--- config.mk ---
export PLATFORM = asap7
export DESIGN_NAME = ram_arbiter
export DESIGN_NICKNAME = d
export VERILOG_FILES = /design/src/rtl/ram_arb_pkg.sv /design/src/rtl/ram_arb_pick.sv /design/src/rtl/ram_arbiter.sv
export SDC_FILE = /design/constraint.sdc
export NUM_CORES = 1
export LEC_CHECK = 0
export BUFFER_PORTS_ARGS = -buffer_cell BUFx4_ASAP7_75t_R
export CAP_MARGIN = 20
export CORE_MARGIN = 1
export CORE_UTILIZATION = 51
export CORNER = BC
export DETAILED_ROUTE_END_ITERATION = 12
export PLACE_DENSITY_LB_ADDON = 0.1
export SLEW_MARGIN = 15
export SYNTH_ARGS = -nofsm -noshare
export SYNTH_HDL_FRONTEND = slang
export SYNTH_SLANG_ARGS = --single-unit
--- constraint.sdc ---
# times in ps, capacitances in fF
create_clock -name clock -period 180 [get_ports clock]
set_input_delay 18 -clock clock [delete_from_list [all_inputs] [get_ports clock]]
set_output_delay 18 -clock clock [all_outputs]
set_load 5 [all_outputs]
--- src/rtl/ram_arb_pkg.sv ---
// Shared types and constants for the two-port RAM arbiter: FSM state encoding,
// requester ids and default RAM geometry.
package ram_arb_pkg;

    typedef enum logic [1:0] {
        IDLE  = 2'd0,
        ISSUE = 2'd1,
        RESP  = 2'd2,
        DONE  = 2'd3
    } state_t;

    localparam logic PORT_A = 1'b0;
    localparam logic PORT_B = 1'b1;

    localparam int DATA_W_DEF = 8;
    localparam int ADDR_W_DEF = 4;

endpackage

--- src/rtl/ram_arb_pick.sv ---
// Combinational winner select between requesters A and B.
// RAM_ARB_FIXED_PRIO_EN: A always wins ties and no last-grant input exists.
module ram_arb_pick
    import ram_arb_pkg::*;
(
`ifndef RAM_ARB_FIXED_PRIO_EN
    input  logic last,
`endif
    input  logic a_req,
    input  logic b_req,
    output logic grant,
    output logic any
);

    always_comb begin
        any   = a_req | b_req;
        grant = PORT_A;
        if (a_req && b_req) begin
`ifdef RAM_ARB_FIXED_PRIO_EN
            grant = PORT_A;
`else
            // Tie goes to whichever port was not granted most recently.
            grant = (last == PORT_A) ? PORT_B : PORT_A;
`endif
        end else if (b_req) begin
            grant = PORT_B;
        end
    end

endmodule

--- src/rtl/ram_arbiter.sv ---
// Two-port arbiter/sequencer for a synchronous RAM with registered read data.
// RAM_ARB_FIXED_PRIO_EN selects fixed A-first priority instead of round-robin.
module ram_arbiter
    import ram_arb_pkg::*;
#(
    parameter int DATA_W = DATA_W_DEF,
    parameter int ADDR_W = ADDR_W_DEF
) (
    input  logic              clock,
    input  logic              reset,
    input  logic              a_req,
    input  logic              a_wren,
    input  logic [ADDR_W-1:0] a_addr,
    input  logic [DATA_W-1:0] a_wdata,
    output logic              a_done,
    output logic [DATA_W-1:0] a_rdata,
    input  logic              b_req,
    input  logic              b_wren,
    input  logic [ADDR_W-1:0] b_addr,
    input  logic [DATA_W-1:0] b_wdata,
    output logic              b_done,
    output logic [DATA_W-1:0] b_rdata,
    output logic              busy,
    output logic              ram_en_n,
    output logic              ram_wren,
    output logic [ADDR_W-1:0] ram_wraddress,
    output logic [ADDR_W-1:0] ram_rdaddress,
    output logic [DATA_W-1:0] ram_data,
    input  logic [DATA_W-1:0] ram_q
);

    state_t state;
    logic   win_id;
    logic   win_wren;
    logic   pick_id;
    logic   pick_any;

`ifdef RAM_ARB_FIXED_PRIO_EN
    ram_arb_pick u_pick (
        .a_req (a_req),
        .b_req (b_req),
        .grant (pick_id),
        .any   (pick_any)
    );
`else
    logic last;

    ram_arb_pick u_pick (
        .last  (last),
        .a_req (a_req),
        .b_req (b_req),
        .grant (pick_id),
        .any   (pick_any)
    );
`endif

    always_ff @(posedge clock) begin
        if (reset) begin
            state         <= IDLE;
            win_id        <= PORT_A;
            win_wren      <= 1'b0;
            busy          <= 1'b0;
            ram_en_n      <= 1'b1;
            ram_wren      <= 1'b0;
            ram_wraddress <= '0;
            ram_rdaddress <= '0;
            ram_data      <= '0;
            a_done        <= 1'b0;
            b_done        <= 1'b0;
            a_rdata       <= '0;
            b_rdata       <= '0;
`ifndef RAM_ARB_FIXED_PRIO_EN
            last          <= PORT_B;
`endif
        end else begin
            case (state)
                IDLE: begin
                    if (pick_any) begin
                        state         <= ISSUE;
                        busy          <= 1'b1;
                        win_id        <= pick_id;
                        win_wren      <= pick_id ? b_wren : a_wren;
                        ram_en_n      <= 1'b0;
                        ram_wren      <= pick_id ? b_wren : a_wren;
                        ram_wraddress <= pick_id ? b_addr : a_addr;
                        ram_rdaddress <= pick_id ? b_addr : a_addr;
                        ram_data      <= pick_id ? b_wdata : a_wdata;
`ifndef RAM_ARB_FIXED_PRIO_EN
                        last          <= pick_id;
`endif
                    end
                end
                ISSUE: begin
                    state    <= RESP;
                    ram_en_n <= 1'b1;
                    ram_wren <= 1'b0;
                end
                RESP: begin
                    // ram_q carries the read word in this cycle only.
                    state  <= DONE;
                    a_done <= (win_id == PORT_A);
                    b_done <= (win_id == PORT_B);
                    if (!win_wren) begin
                        if (win_id == PORT_A) a_rdata <= ram_q;
                        else                  b_rdata <= ram_q;
                    end
                end
                DONE: begin
                    state  <= IDLE;
                    busy   <= 1'b0;
                    a_done <= 1'b0;
                    b_done <= 1'b0;
                end
                default: state <= IDLE;
            endcase
        end
    end

endmodule

# Word-level counts from Yosys, hierarchy flattened
# Cells that the tools add are included.
# totals
out_inout_bits	37
word_cells	46
memories	0
regBits	38
in_bits	38
ram_bits	0
mem_bits_ro	0
latch_bits	0
# classes
n_lt_le_gt_ge	0
n_div	0
shift	0
eq_ne	4
addsub	0
bitwise_logic	3
n_mul	0
mux	16
n_reduce_logical	10
# ops
cell	count
$pmux W1 S2	5
$mux W8	1
$pmux W2 S4	1
$mux W1	7
$reduce_and A2 Y1	3
$reduce_and A3 Y1	2
$reduce_bool A2 Y1	3
$eq A2 B2 Y1 const B	2
$mux W4	1
$eq A2 B1 Y1 const B	1
$logic_not A2 Y1	1
$mux W2	1
$ne A2 B2 Y1 const B	1
$not A1 Y1	2
$logic_and A1 B1 Y1	1
$or A1 B1 Y1	1

# Depth between registers and ports, before layout
# Gate-level depths: netlist (run 1).
# depth
ltp_word	5
depth_mapped	7
ltp_nobuf	4

# Cells and area by module
# A second synthesis (run 1) with hierarchy kept.
# unflattened
cells_unflattened	209
hier_area_um2	26.259
# modules_own_cells
module	n_inst	seq_area_each_um2	area_each_um2	cells_per_inst
ram_arbiter	1	11.081	25.996	206
ram_arb_pick	1	0.000	0.262	3

# Worst setup path after synthesis (run 1)
# Ideal clock, no wire load.
# synth_timing
path_kind	flip-flop to flip-flop
start	register state[0]
end	register b_rdata[5]
path_stages_with_launch	8
path_buffers	3
required_ps	164.8
synth_period_minus_slack_ps	156.0
slack_ps	24.0
setup_time_ps	15.2
arrival_time_ps	140.8
path_cell_list	DFFHQNx1 > BUFx6f > INVx5 > OR4x1 > BUFx6f > BUFx12f > NAND2x1 > OA211x2
# synth_between
elab_chain_cells	2
# synth_lines
item	line	source
from (decl)	ram_arbiter.sv:32	state_t state;
from (signal assigned)	ram_arbiter.sv:59	state <= IDLE;
from (signal assigned)	ram_arbiter.sv:79	state <= ISSUE;
from (signal assigned)	ram_arbiter.sv:94	state <= RESP;
$eq A2 B2 Y1	ram_arbiter.sv:76	case (state)
$reduce_and A3 Y1 (no source line)	-	
to (signal assigned)	ram_arbiter.sv:105	else b_rdata <= ram_q;
to (decl)	ram_arbiter.sv:22	output logic [DATA_W-1:0] b_rdata,
# Every way passes these cells.
# A chain may end at the register's enable or synchronous reset.

# Worst setup path after layout (run 1)
# layout_timing
start	register state[0]
end	register b_rdata[4]
# Same word-level chain as after synthesis.

==> metrics, run 1 <==
status finished, final reports clean; Finished Layout Cells 346; drt pass-1 iters 3; Mapped Area 27.05 um^2; Worst R2R Path Depth 5; hold crit path type primary input to flop; FF-to-FF End b_rdata[4]$_SDFFE_PP0P_; hold path cells 2; CTS tree done; design area between 30 and 40 um^2; DRC 0; hpwl dp 410.1 um; crit-path max FO 16; CTS buffer count 5; Worst Clk Skew between 4 and 5 ps; Final WS setup about 10 ps; via total after detailed routing roughly 2100; Setup Fix Bufs, Post-CTS 0; r2r setup slk 10 ps; Hold Startpoint reset; post-synth cell types 26; commonest non-fill, non-tap cells in the layout 74 x BUFx4, 38 x INVx1, 38 x DFFHQNx1; WL final approximately 540 um; RSZ-0062 raised after global routing false; root buf cell BUFx2; fin nets about 330; Clock Pin Slew Worst Setup and Hold Paths between 20 and 30 ps; Clk Latency, worst-skew pair just under 40 ps; CP startpoint kind flop; Setup crit end kind flop; input/output buffers 74; GRT Max-Usage Layer M2; synth top area cells DFFHQNx1 41%, OA211x2 13%, AOI21x1 10%; GRT Util Overall under 10%; M4 Resource Use GR under 10%; Final Cycle Share between 90% and 100%; DP Worst Slack 10.66 ps; synth warn 1; antenna-violating nets left 0; Ant. Diodes 0; I/O pin cnt 75; Peak VDD IR between 6000 and 7000 uV; min cycle time layout between 150 and 200 ps; FP Rows 26; share of layout cells above drive strength 1 around half; Sink Count 38; M3 Track Usage GR 14.19%; Initial DRC Count 45; Max Slew Vio Count 0; Critical R2R Launch state[0]$_SDFFE_PP0P_; Bufs and invs on worst path 2; CTS hold repair buffers 12; Setup violations, final 0; Power Density approximately 24000 mW/mm^2; full die area ~86 um^2; Slew @ Worst Pin ~66 ps; grt M2 use between 10% and 20%; depth of the CTS H-tree 2; via/cell ratio between 6 and 7; largest net degree at the start of global routing 18; area grow syn2layout 34.88%; leakage 22.36 nW; CP top delay family flip-flops; number of synthesized register bits 38; final hold vios 0; GR Overflow Total 0; Net Count, Synth roughly 250; buffer levels on the longest clock path 2; maxcap violations 0; Placeable Area roughly 50 um^2; placed insts between 300 and 400; Synth area leader DFFHQNx1; Crit path largest cell delay roughly 67 ps; vias in the first global route between 2000 and 2500; Synth Area per Inst ~0.13 um^2; Peak Freq approximately 5900 MHz; final total power 0.0008830 W; CP required ~210 ps; CTS resizes 0; relative slew slack around four fifths; worst hold path endpoint b_done$_SDFFE_PP0P_; crit path DAT 201 ps; Synth Instances about 210; die width between 9 and 10 um; Fin Setup TNS 0 ps; top cell type's share of synthesized area 40.97%; Worst path slowest cell DFFHQNx1; die height 9.282 um; leading cell type in the layout, fill and taps excluded BUFx4; Initial Util between 50% and 60%; CP cell instances INVx5 -> OR4x1 -> BUFx3 -> NAND2x1 -> OA211x2; first-pass GRT wire length about 900 um; crit path kind flop to flop; sequential area share after synthesis 40.97%; RD Place Congestion between 0.5 and 0.6; placed inst area between 30 and 40 um^2; wire length per cell roughly 1.5 um
==> state kept, by name, summed over array words and instances (netlist names) <==
name and cells:
ram_data 8, busy 1, ram_rdaddress 4, last 1
a_rdata 8, win_wren 1, ram_wren 1, a_done 1
b_done 1, win_id 1, b_rdata 8, ram_en_n 1
state 2
==> metrics by stage <==
step	utilization [%]	hold slack [ps]
detailed placement	68.43	40.11
global placement	68.43	40.00
CTS	71.67	0.6654
global route	71.81	0.1438
floorplan	-	22.10
finish	71.81	1.481
==> kinds of logic (layout without fill, tap and decap cells) <==
kind of cell / count (synthesis) / in the layout / share of synthesized area [%]
buffers and inverters: 59 / 142 / 14.34
and+or+nand+nor: 33 / 33 / 11.37
xor gates and xnor gates: 1 / 1 / 0.5930
DFF: 38 / 38 / 40.97
AOI/OAI and AO/OA: 80 / 80 / 32.72
==> final cells by class <==
cell class              instances  area, um^2
fillers                       292       14.32
multi-input cells             114       12.09
flip-flops and latches         38       11.08
repair buffers                 95       9.258
inverters                      39       1.764
well taps                      52       1.516
clock buffers                   7      0.6707
clock inverters                 1      0.1021
==> worst reg2reg max path, delay by kind of cell, from the launching register on <==
| kind | cells | stage delay [ps] |
|---|---|---|
| AND/OR/NAND/NOR | 2 | 40 |
| buffers and inverters | 2 | 35 |
| flip-flops | 1 | 67 |
| AO/OA/AOI/OAI | 1 | 20 |
==> how the worst max path moves through the flow <==
stage / slack [ps] / cells after the start / startpoint / to
floorplan: 24 / 7 / state[0]$_SDFFE_PP0P_ / b_rdata[5]$_SDFFE_PP0P_
global placement: 14 / 5 / state[0]$_SDFFE_PP0P_ / b_rdata[6]$_SDFFE_PP0P_
detailed placement: 11 / 5 / state[0]$_SDFFE_PP0P_ / b_rdata[4]$_SDFFE_PP0P_
CTS: 13 / 5 / state[0]$_SDFFE_PP0P_ / b_rdata[4]$_SDFFE_PP0P_
global route: 7 / 5 / state[0]$_SDFFE_PP0P_ / b_rdata[4]$_SDFFE_PP0P_
finish: 10 / 5 / state[0]$_SDFFE_PP0P_ / b_rdata[4]$_SDFFE_PP0P_
==> cells in the mapped netlist (all sizes together) <==
master	count
DFFHQN	38
AO21	17
XOR2	1
OAI21	2
AOI21	24
INV	39
BUF	20
OR3	3
OR2	1
AND2	5
AO32	1
OAI22	1
AND3	1
OA21	3
NOR2	2
OR4	1
OA211	31
NAND2	20
AO221	1
==> per-layer routing <==
metal	wire length [um]	part of all wire (%)
M2	189	35
M3	236	44
M4	57	11
M5	53	9.9
M6	0	0
M7	0	0
==> report_power, final <==
part / internal (W) / switching, W
Combinational: 0.000147 / 0.000152
Sequential: 0.000364 / 0.0000222
Clock: 0.0000871 / 0.000111
Note: power is estimated with default switching activity, not from simulation.
==> run 2: changes to the inputs <==
- CORE_UTILIZATION: 51 -> 50
- SYNTH_HIERARCHICAL: default -> 1
- SYNTH_MINIMUM_KEEP_SIZE: default -> 0
==> metrics, run 2 <==
top sig layer M5 (unchanged); post-synth cell types 27 (was 26); Slew @ Worst Pin 66.05 ps (was 65.99 ps); Synth Instances 209 (was 211); Final Cycle Share 86.57% (was 94.17%); crit-path max FO 8 (was 16); wire length per cell 1.584 um (was 1.549 um); GR Overflow Total 0 (unchanged); Max Slew Vio Count 0 (unchanged); Mapped Area 26.26 um^2 (was 27.05 um^2); Fin Setup TNS 0 ps (unchanged); Ant. Diodes 0 (unchanged); Peak Freq 6418 MHz (was 5899 MHz); status finished, final reports clean (unchanged); via/cell ratio 6.269 (was 6.081); root buf cell BUFx2 (unchanged); I/O pin cnt 75 (unchanged); GRT Util Overall 7.803% (was 7.931%); Power Density 25260 mW/mm^2 (was 24200 mW/mm^2); via total after detailed routing 2094 (was 2104); WL M3 238 um (was 236 um); number of synthesized register bits 38 (unchanged); Setup Fix Bufs, Post-CTS 0 (unchanged); RSZ-0062 raised after global routing false (unchanged); Sink Count 38 (unchanged); CP top delay family flip-flops (unchanged); Peak VDD IR 6661 uV (was 6087 uV); drt pass-1 iters 4 (was 3); WL final 529 um (was 536 um); depth of the CTS H-tree 2 (unchanged); Worst path slowest cell DFFHQNx1 (unchanged); antenna-violating nets left 0 (unchanged); top cell type's share of synthesized area 42.20% (was 40.97%); die width 9.246 um (was 9.282 um); largest net degree at the start of global routing 26 (was 18); hpwl dp 409.8 um (was 410.1 um); FP Rows 26 (unchanged); M2 WL 208 um (was 189 um); final total power 0.0008911 W (was 0.0008830 W); input/output buffers 74 (unchanged); crit path DAT 187 ps (was 201 ps); most frequent cells after synthesis 38 x DFFHQNx1, 38 x INVx1, 30 x OA211x2 (was 38 x DFFHQNx1, 38 x INVx1, 31 x OA211x2); full die area 85.49 um^2 (was 86.16 um^2); Initial DRC Count 35 (was 45); Worst Clk Skew 3.945 ps (was 4.020 ps); CP startpoint kind flop (unchanged); CP required 211 ps (about the same); first-pass GRT wire length 875 um (was 888 um); Placeable Area 50.42 um^2 (was 50.80 um^2); buffer levels on the longest clock path 2 (unchanged); die height 9.246 um (was 9.282 um); CP cell instances INVx1 -> AND4x2 -> OA211x2 (was INVx5 -> OR4x1 -> BUFx3 -> NAND2x1 -> OA211x2); DP Worst Slack 25.39 ps (was 10.66 ps); synth warn 33 (was 1); min cycle time layout 155.8 ps (was 169.5 ps); CTS buffer count 5 (unchanged); RD Place Congestion 0.5067 (was 0.5349); Crit path largest cell delay 58 ps (was 67 ps); Largest regs a_rdata x8, b_rdata x8, ram_data x8 (unchanged); vias in the first global route 2016 (was 2120); Final WS setup 24.18 ps (was 10.49 ps); CTS tree done (unchanged); final hold vios 0 (unchanged); leakage 22.89 nW (was 22.36 nW); Bufs and invs on worst path 1 (was 2); hold crit path type primary input to flop (unchanged); fillers 294 (was 292); Clock Pin Slew Worst Setup and Hold Paths 26 ps (about the same); share of layout cells above drive strength 1 53.19% (was 50.00%); M4 wire len 46 um (was 57 um); relative slew slack 79.36% (was 79.38%); maxcap violations 0 (unchanged); synth top area cells DFFHQNx1 42%, OA211x2 13%, INVx1 6.3% (was DFFHQNx1 41%, OA211x2 13%, AOI21x1 10%); Net Count, Synth 247 (was 249); Synth area leader DFFHQNx1 (unchanged); leading cell type in the layout, fill and taps excluded BUFx4 (unchanged); Setup violations, final 0 (unchanged); DRC 0 (unchanged); Top FF cell, synth DFFHQNx1 (unchanged); crit path kind flop to flop (unchanged); Synth Area per Inst 0.1256 um^2 (was 0.1282 um^2); Setup crit end kind flop (unchanged); ys async rst share 0% (unchanged); Clk Latency, worst-skew pair 38 ps (was 39 ps); sequential area share after synthesis 42.20% (was 40.97%); Initial Util 52.08% (was 53.24%); fin nets 319 (was 331); area grow syn2layout 34.31% (was 34.88%); commonest non-fill, non-tap cells in the layout 74 x BUFx4, 38 x INVx1, 38 x DFFHQNx1 (unchanged)
run 2: cell count changes after synthesis, sizes merged, moves of 2 or more:
cell	before	now
AND2	5	16
AND4	0	3
AO21	17	15
AOI21	24	2
INV	39	41
NAND2	20	17
OR3	3	0
OR4	1	8
OR5	0	8
run 2: kinds of logic after synthesis:
family          count (synthesis)  share of synthesized area [%]
flops                          38                          42.20
simple gates                   58                          21.43
xor+xnor                        1                         0.6108
compound gates                 52                          21.49
buf+inv                        60                          14.27
run 2: layout make-up:
type                       count  area (um^2)  share of cell area [%]
sequential                    38        11.08                   31.42
tap                           52        1.516                   4.299
clock buffer                   8       0.7873                   2.232
multi-input combinational    111        11.43                   32.41
inverter                      41        1.881                   5.333
timing repair buffer          84        8.573                   24.31
run 2: timing repair:
action                    CTS  global route
hold endpoints to repair    2             0
gates resized for setup     0             0
hold buffers                2             0
run 2: path summary, 6_finish.rpt:
check / slack [ps] / start / depth (start not counted) / end
setup / recovery: 24 / state[1]$_SDFFE_PP0P_ / 3 / b_rdata[1]$_SDFFE_PP0P_
hold / removal: 10 / a_wren / 3 / ram_wren$_SDFFE_PP0P_
setup reg to reg: 24 / state[1]$_SDFFE_PP0P_ / 3 / b_rdata[1]$_SDFFE_PP0P_
hold reg to reg: 48 / ram_wren$_SDFFE_PP0P_ / 2 / ram_wren$_SDFFE_PP0P_
run 2: metrics by stage:
step / cell area [um^2] / util, % / hold slack (ps) / instances
floorplan: 26.26 / - / 12.73 / 209
global placement: 34.34 / 68.10 / 32.50 / 324
detailed placement: 34.34 / 68.10 / 32.51 / 324
CTS: 35.27 / 69.95 / 8.955 / 334
global route: 35.27 / 69.95 / 8.145 / 334
finish: 35.27 / 69.95 / 9.566 / 334
run 2: power breakdown:
| part | switching [W] | leakage, nW | internal, W | total [W] |
|---|---|---|---|---|
| Clock | 0.000105 | 0.576 | 0.0000952 | 0.000200 |
| Combinational | 0.000152 | 16.2 | 0.000150 | 0.000302 |
| Sequential | 0.0000220 | 6.12 | 0.000366 | 0.000388 |
run 2: metal layers:
metal | up-vias | global-route usage (%)
M5 | 0 | 3.452
M2 | 1065 | 17.27
M3 | 133 | 14.01
M1 | 845 | -
M6 | 0 | 0
M4 | 51 | 3.683
M7 | - | 0
run 2: worst min-delay path: stages:
cell	delay, ps
BUFx4	15
AO21x1	14
AO32x1	14
==> run 3: changes to the inputs <==
- ABC_AREA: default -> 1
- CORE_UTILIZATION: 50 -> 52
==> metrics, run 3 <==
area grow syn2layout 32.00% (was 34.31%); crit-path max FO 12 (was 8); Clk Latency, worst-skew pair 39 ps (was 38 ps); Slew @ Worst Pin 75.68 ps (was 66.05 ps); M4 wire len 63 um (was 46 um); CTS resizes 0 (unchanged); input/output buffers 74 (unchanged); design area 38.97 um^2 (was 35.27 um^2); Mapped Area 29.52 um^2 (was 26.26 um^2); wire length per cell 1.405 um (was 1.584 um); share of layout cells above drive strength 1 39.50% (was 53.19%); most frequent cells after synthesis 38 x DFFHQNx1, 38 x INVx1, 28 x AO21x1 (was 38 x DFFHQNx1, 38 x INVx1, 30 x OA211x2); die width 9.535 um (was 9.246 um); Fin Setup TNS 0 ps (unchanged); r2r setup slk 23 ps (was 24 ps); Peak VDD IR 4946 uV (was 6661 uV); Peak Freq 6362 MHz (was 6418 MHz); Hold Startpoint a_wdata[2] (was a_wren); hpwl dp 418.2 um (was 409.8 um); final hold vios 0 (unchanged); min cycle time layout 157.2 ps (was 155.8 ps); first-pass GRT wire length 888 um (was 875 um); commonest non-fill, non-tap cells in the layout 74 x BUFx4, 38 x INVx1, 38 x DFFHQNx1 (unchanged); Max Slew Vio Count 0 (unchanged); crit path DAT 195 ps (was 187 ps); ys async rst share 0% (unchanged); synth top area cells DFFHQNx1 38%, AO21x1 8.3%, AOI21x1 7.9% (was DFFHQNx1 42%, OA211x2 13%, INVx1 6.3%); FP Rows 27 (was 26); die height 9.535 um (was 9.246 um); M3 Track Usage GR 13.59% (was 14.01%); full die area 90.92 um^2 (was 85.49 um^2); Setup Fix Bufs, Post-CTS 0 (unchanged); M4 Resource Use GR 4.869% (was 3.683%); Net Count, Synth 274 (was 247); GR Overflow Total 0 (unchanged); CP startpoint kind flop (unchanged); Register Area 11.08 um^2 (unchanged); FF-to-FF End ram_data[7]$_SDFFE_PP0P_ (was b_rdata[1]$_SDFFE_PP0P_); Placeable Area 54.72 um^2 (was 50.42 um^2); RSZ-0062 raised after global routing false (unchanged); Sink Count 38 (unchanged); top cell type's share of synthesized area 37.53% (was 42.20%); placed inst area 37.69 um^2 (was 34.34 um^2); Worst Clk Skew 3.111 ps (was 3.945 ps); hold path cells 4 (was 3); status finished, final reports clean (unchanged); grt M2 use 16.08% (was 17.27%); relative slew slack 76.35% (was 79.36%); multi-input logic area 14.76 um^2 (was 11.43 um^2); Critical R2R Launch last$_SDFFE_PP1P_ (was state[1]$_SDFFE_PP0P_); worst hold path endpoint ram_data[2]$_SDFFE_PP0P_ (was ram_wren$_SDFFE_PP0P_); Synth area leader DFFHQNx1 (unchanged); antenna-violating nets left 0 (unchanged); vias in the first global route 2124 (was 2016); GRT Max-Usage Layer M2 (unchanged); Clock Pin Slew Worst Setup and Hold Paths 29 ps (was 26 ps); Initial Util 53.96% (was 52.08%); WL final 524 um (was 529 um); root buf cell BUFx2 (unchanged); M2 WL 192 um (was 208 um); leakage 24.46 nW (was 22.89 nW); Synth Instances 236 (was 209); WL M3 234 um (was 238 um); Worst R2R Path Depth 6 (was 3); I/O pin cnt 75 (unchanged); CTS buffer count 5 (unchanged); Synth Area per Inst 0.1251 um^2 (was 0.1256 um^2); Initial DRC Count 24 (was 35); depth of the CTS H-tree 2 (unchanged); RD Place Congestion 0.5225 (was 0.5067); via/cell ratio 5.633 (was 6.269); largest net degree at the start of global routing 26 (unchanged); number of synthesized register bits 38 (unchanged); sequential area share after synthesis 37.53% (was 42.20%); CTS tree done (unchanged); Ant. Diodes 0 (unchanged); CP required 218 ps (was 211 ps); buffer levels on the longest clock path 2 (unchanged); maxcap violations 0 (unchanged); synth warn 33 (unchanged); via total after detailed routing 2101 (was 2094); Final Cycle Share 87.33% (was 86.57%); GRT Util Overall 7.648% (was 7.803%); crit path kind flop to flop (unchanged); fillers 319 (was 294); post-synth cell types 26 (was 27); DRC 0 (unchanged); leading cell type in the layout, fill and taps excluded BUFx4 (unchanged); drt pass-1 iters 2 (was 4); Largest regs a_rdata x8, b_rdata x8, ram_data x8 (unchanged); Setup crit end kind flop (unchanged); hold crit path type primary input to flop (unchanged); fin nets 356 (was 319); Top FF cell, synth DFFHQNx1 (unchanged); Setup violations, final 0 (unchanged); Power Density 20820 mW/mm^2 (was 25260 mW/mm^2)
-- run 3: changes by cell type after synthesis, moves of 8 or more --
cell / delta
AO21x1: +13
AOI21x1: +18
NAND3x1: +8
NOR2x1: +24
OA211x2: -29
OAI21x1: +17
OR4x1: -8
OR5x1: -8
-- run 3: cell type report --
cell class / instances / area share [%]
multi-input cells: 141 / 37.86
well taps: 54 / 4.040
inverters: 42 / 5.125
clock buffers: 6 / 1.235
repair buffers: 90 / 22.93
flip-flops and latches: 38 / 28.43
clock inverters: 2 / 0.3741
-- run 3: routing by layer --
| metal | share of wire [%] | vias up |
|---|---|---|
| M7 | 0 | - |
| M6 | 0 | 0 |
| M5 | 6.5 | 0 |
| M4 | 12 | 45 |
| M3 | 45 | 114 |
| M2 | 37 | 1046 |
| M1 | - | 896 |
-- run 3: worst max-delay path by stage --
stage,start,to,slack [ps],cells after the start
6_report,last$_SDFFE_PP1P_,ram_data[7]$_SDFFE_PP0P_,23,6
3_3_place_gp,last$_SDFFE_PP1P_,ram_data[2]$_SDFFE_PP0P_,22,6
3_5_place_dp,last$_SDFFE_PP1P_,ram_data[7]$_SDFFE_PP0P_,18,6
5_1_grt,last$_SDFFE_PP1P_,ram_data[7]$_SDFFE_PP0P_,15,6
2_1_floorplan,state[0]$_SDFFE_PP0P_,a_rdata[0]$_SDFFE_PP0P_,29,4
4_1_cts,last$_SDFFE_PP1P_,ram_data[7]$_SDFFE_PP0P_,22,6
-- run 3: worst max-delay path: stages, from the launching register on --
cell and delay, ps:
DFFHQNx1 43, INVx1 9, AOI21x1 24, INVx1 35, AO21x1 27, NOR2x1 9
NOR2x1 9
-- run 3: cell families (layout without fill, tap and decap cells) --
| family | count (synthesis) | count (layout) | synth area share, % |
|---|---|---|---|
| compound gates | 70 | 70 | 24.74 |
| buf+inv | 57 | 140 | 12.49 |
| flops | 38 | 38 | 37.53 |
| simple gates | 71 | 71 | 25.23 |
-- run 3: power by group --
group / internal (W) / switching (W) / total [W] / leakage [nW]
logic: 0.000125 / 0.000150 / 0.000275 / 17.9
registers: 0.000352 / 0.0000166 / 0.000368 / 6.14
clock network: 0.0000572 / 0.000111 / 0.000168 / 0.402
total: 0.000534 / 0.000278 / 0.000811 / 24.5
-- run 3: stage by stage --
| step | hold WS [ps] | power [W] | setup slack (ps) | utilization, % | std cells |
|---|---|---|---|---|---|
| floorplan | 22.84 | 0.0005783 | 29.37 | - | 236 |
| global placement | 43.09 | 0.0006515 | 22.44 | 68.88 | 356 |
| detailed placement | 43.16 | 0.0006530 | 17.97 | 68.88 | 356 |
| CTS | 0.1352 | 0.0008145 | 22.06 | 71.09 | 372 |
| global route | 6.957 | 0.0008347 | 14.75 | 71.22 | 373 |
| finish | 7.773 | 0.0008114 | 22.81 | 71.22 | 373 |
-- run 3: timing repair --
item,4_1_cts,5_1_grt
endpoints found under the hold margin,8,5
hold buffers,8,1
endpoints found under the setup margin,0,0
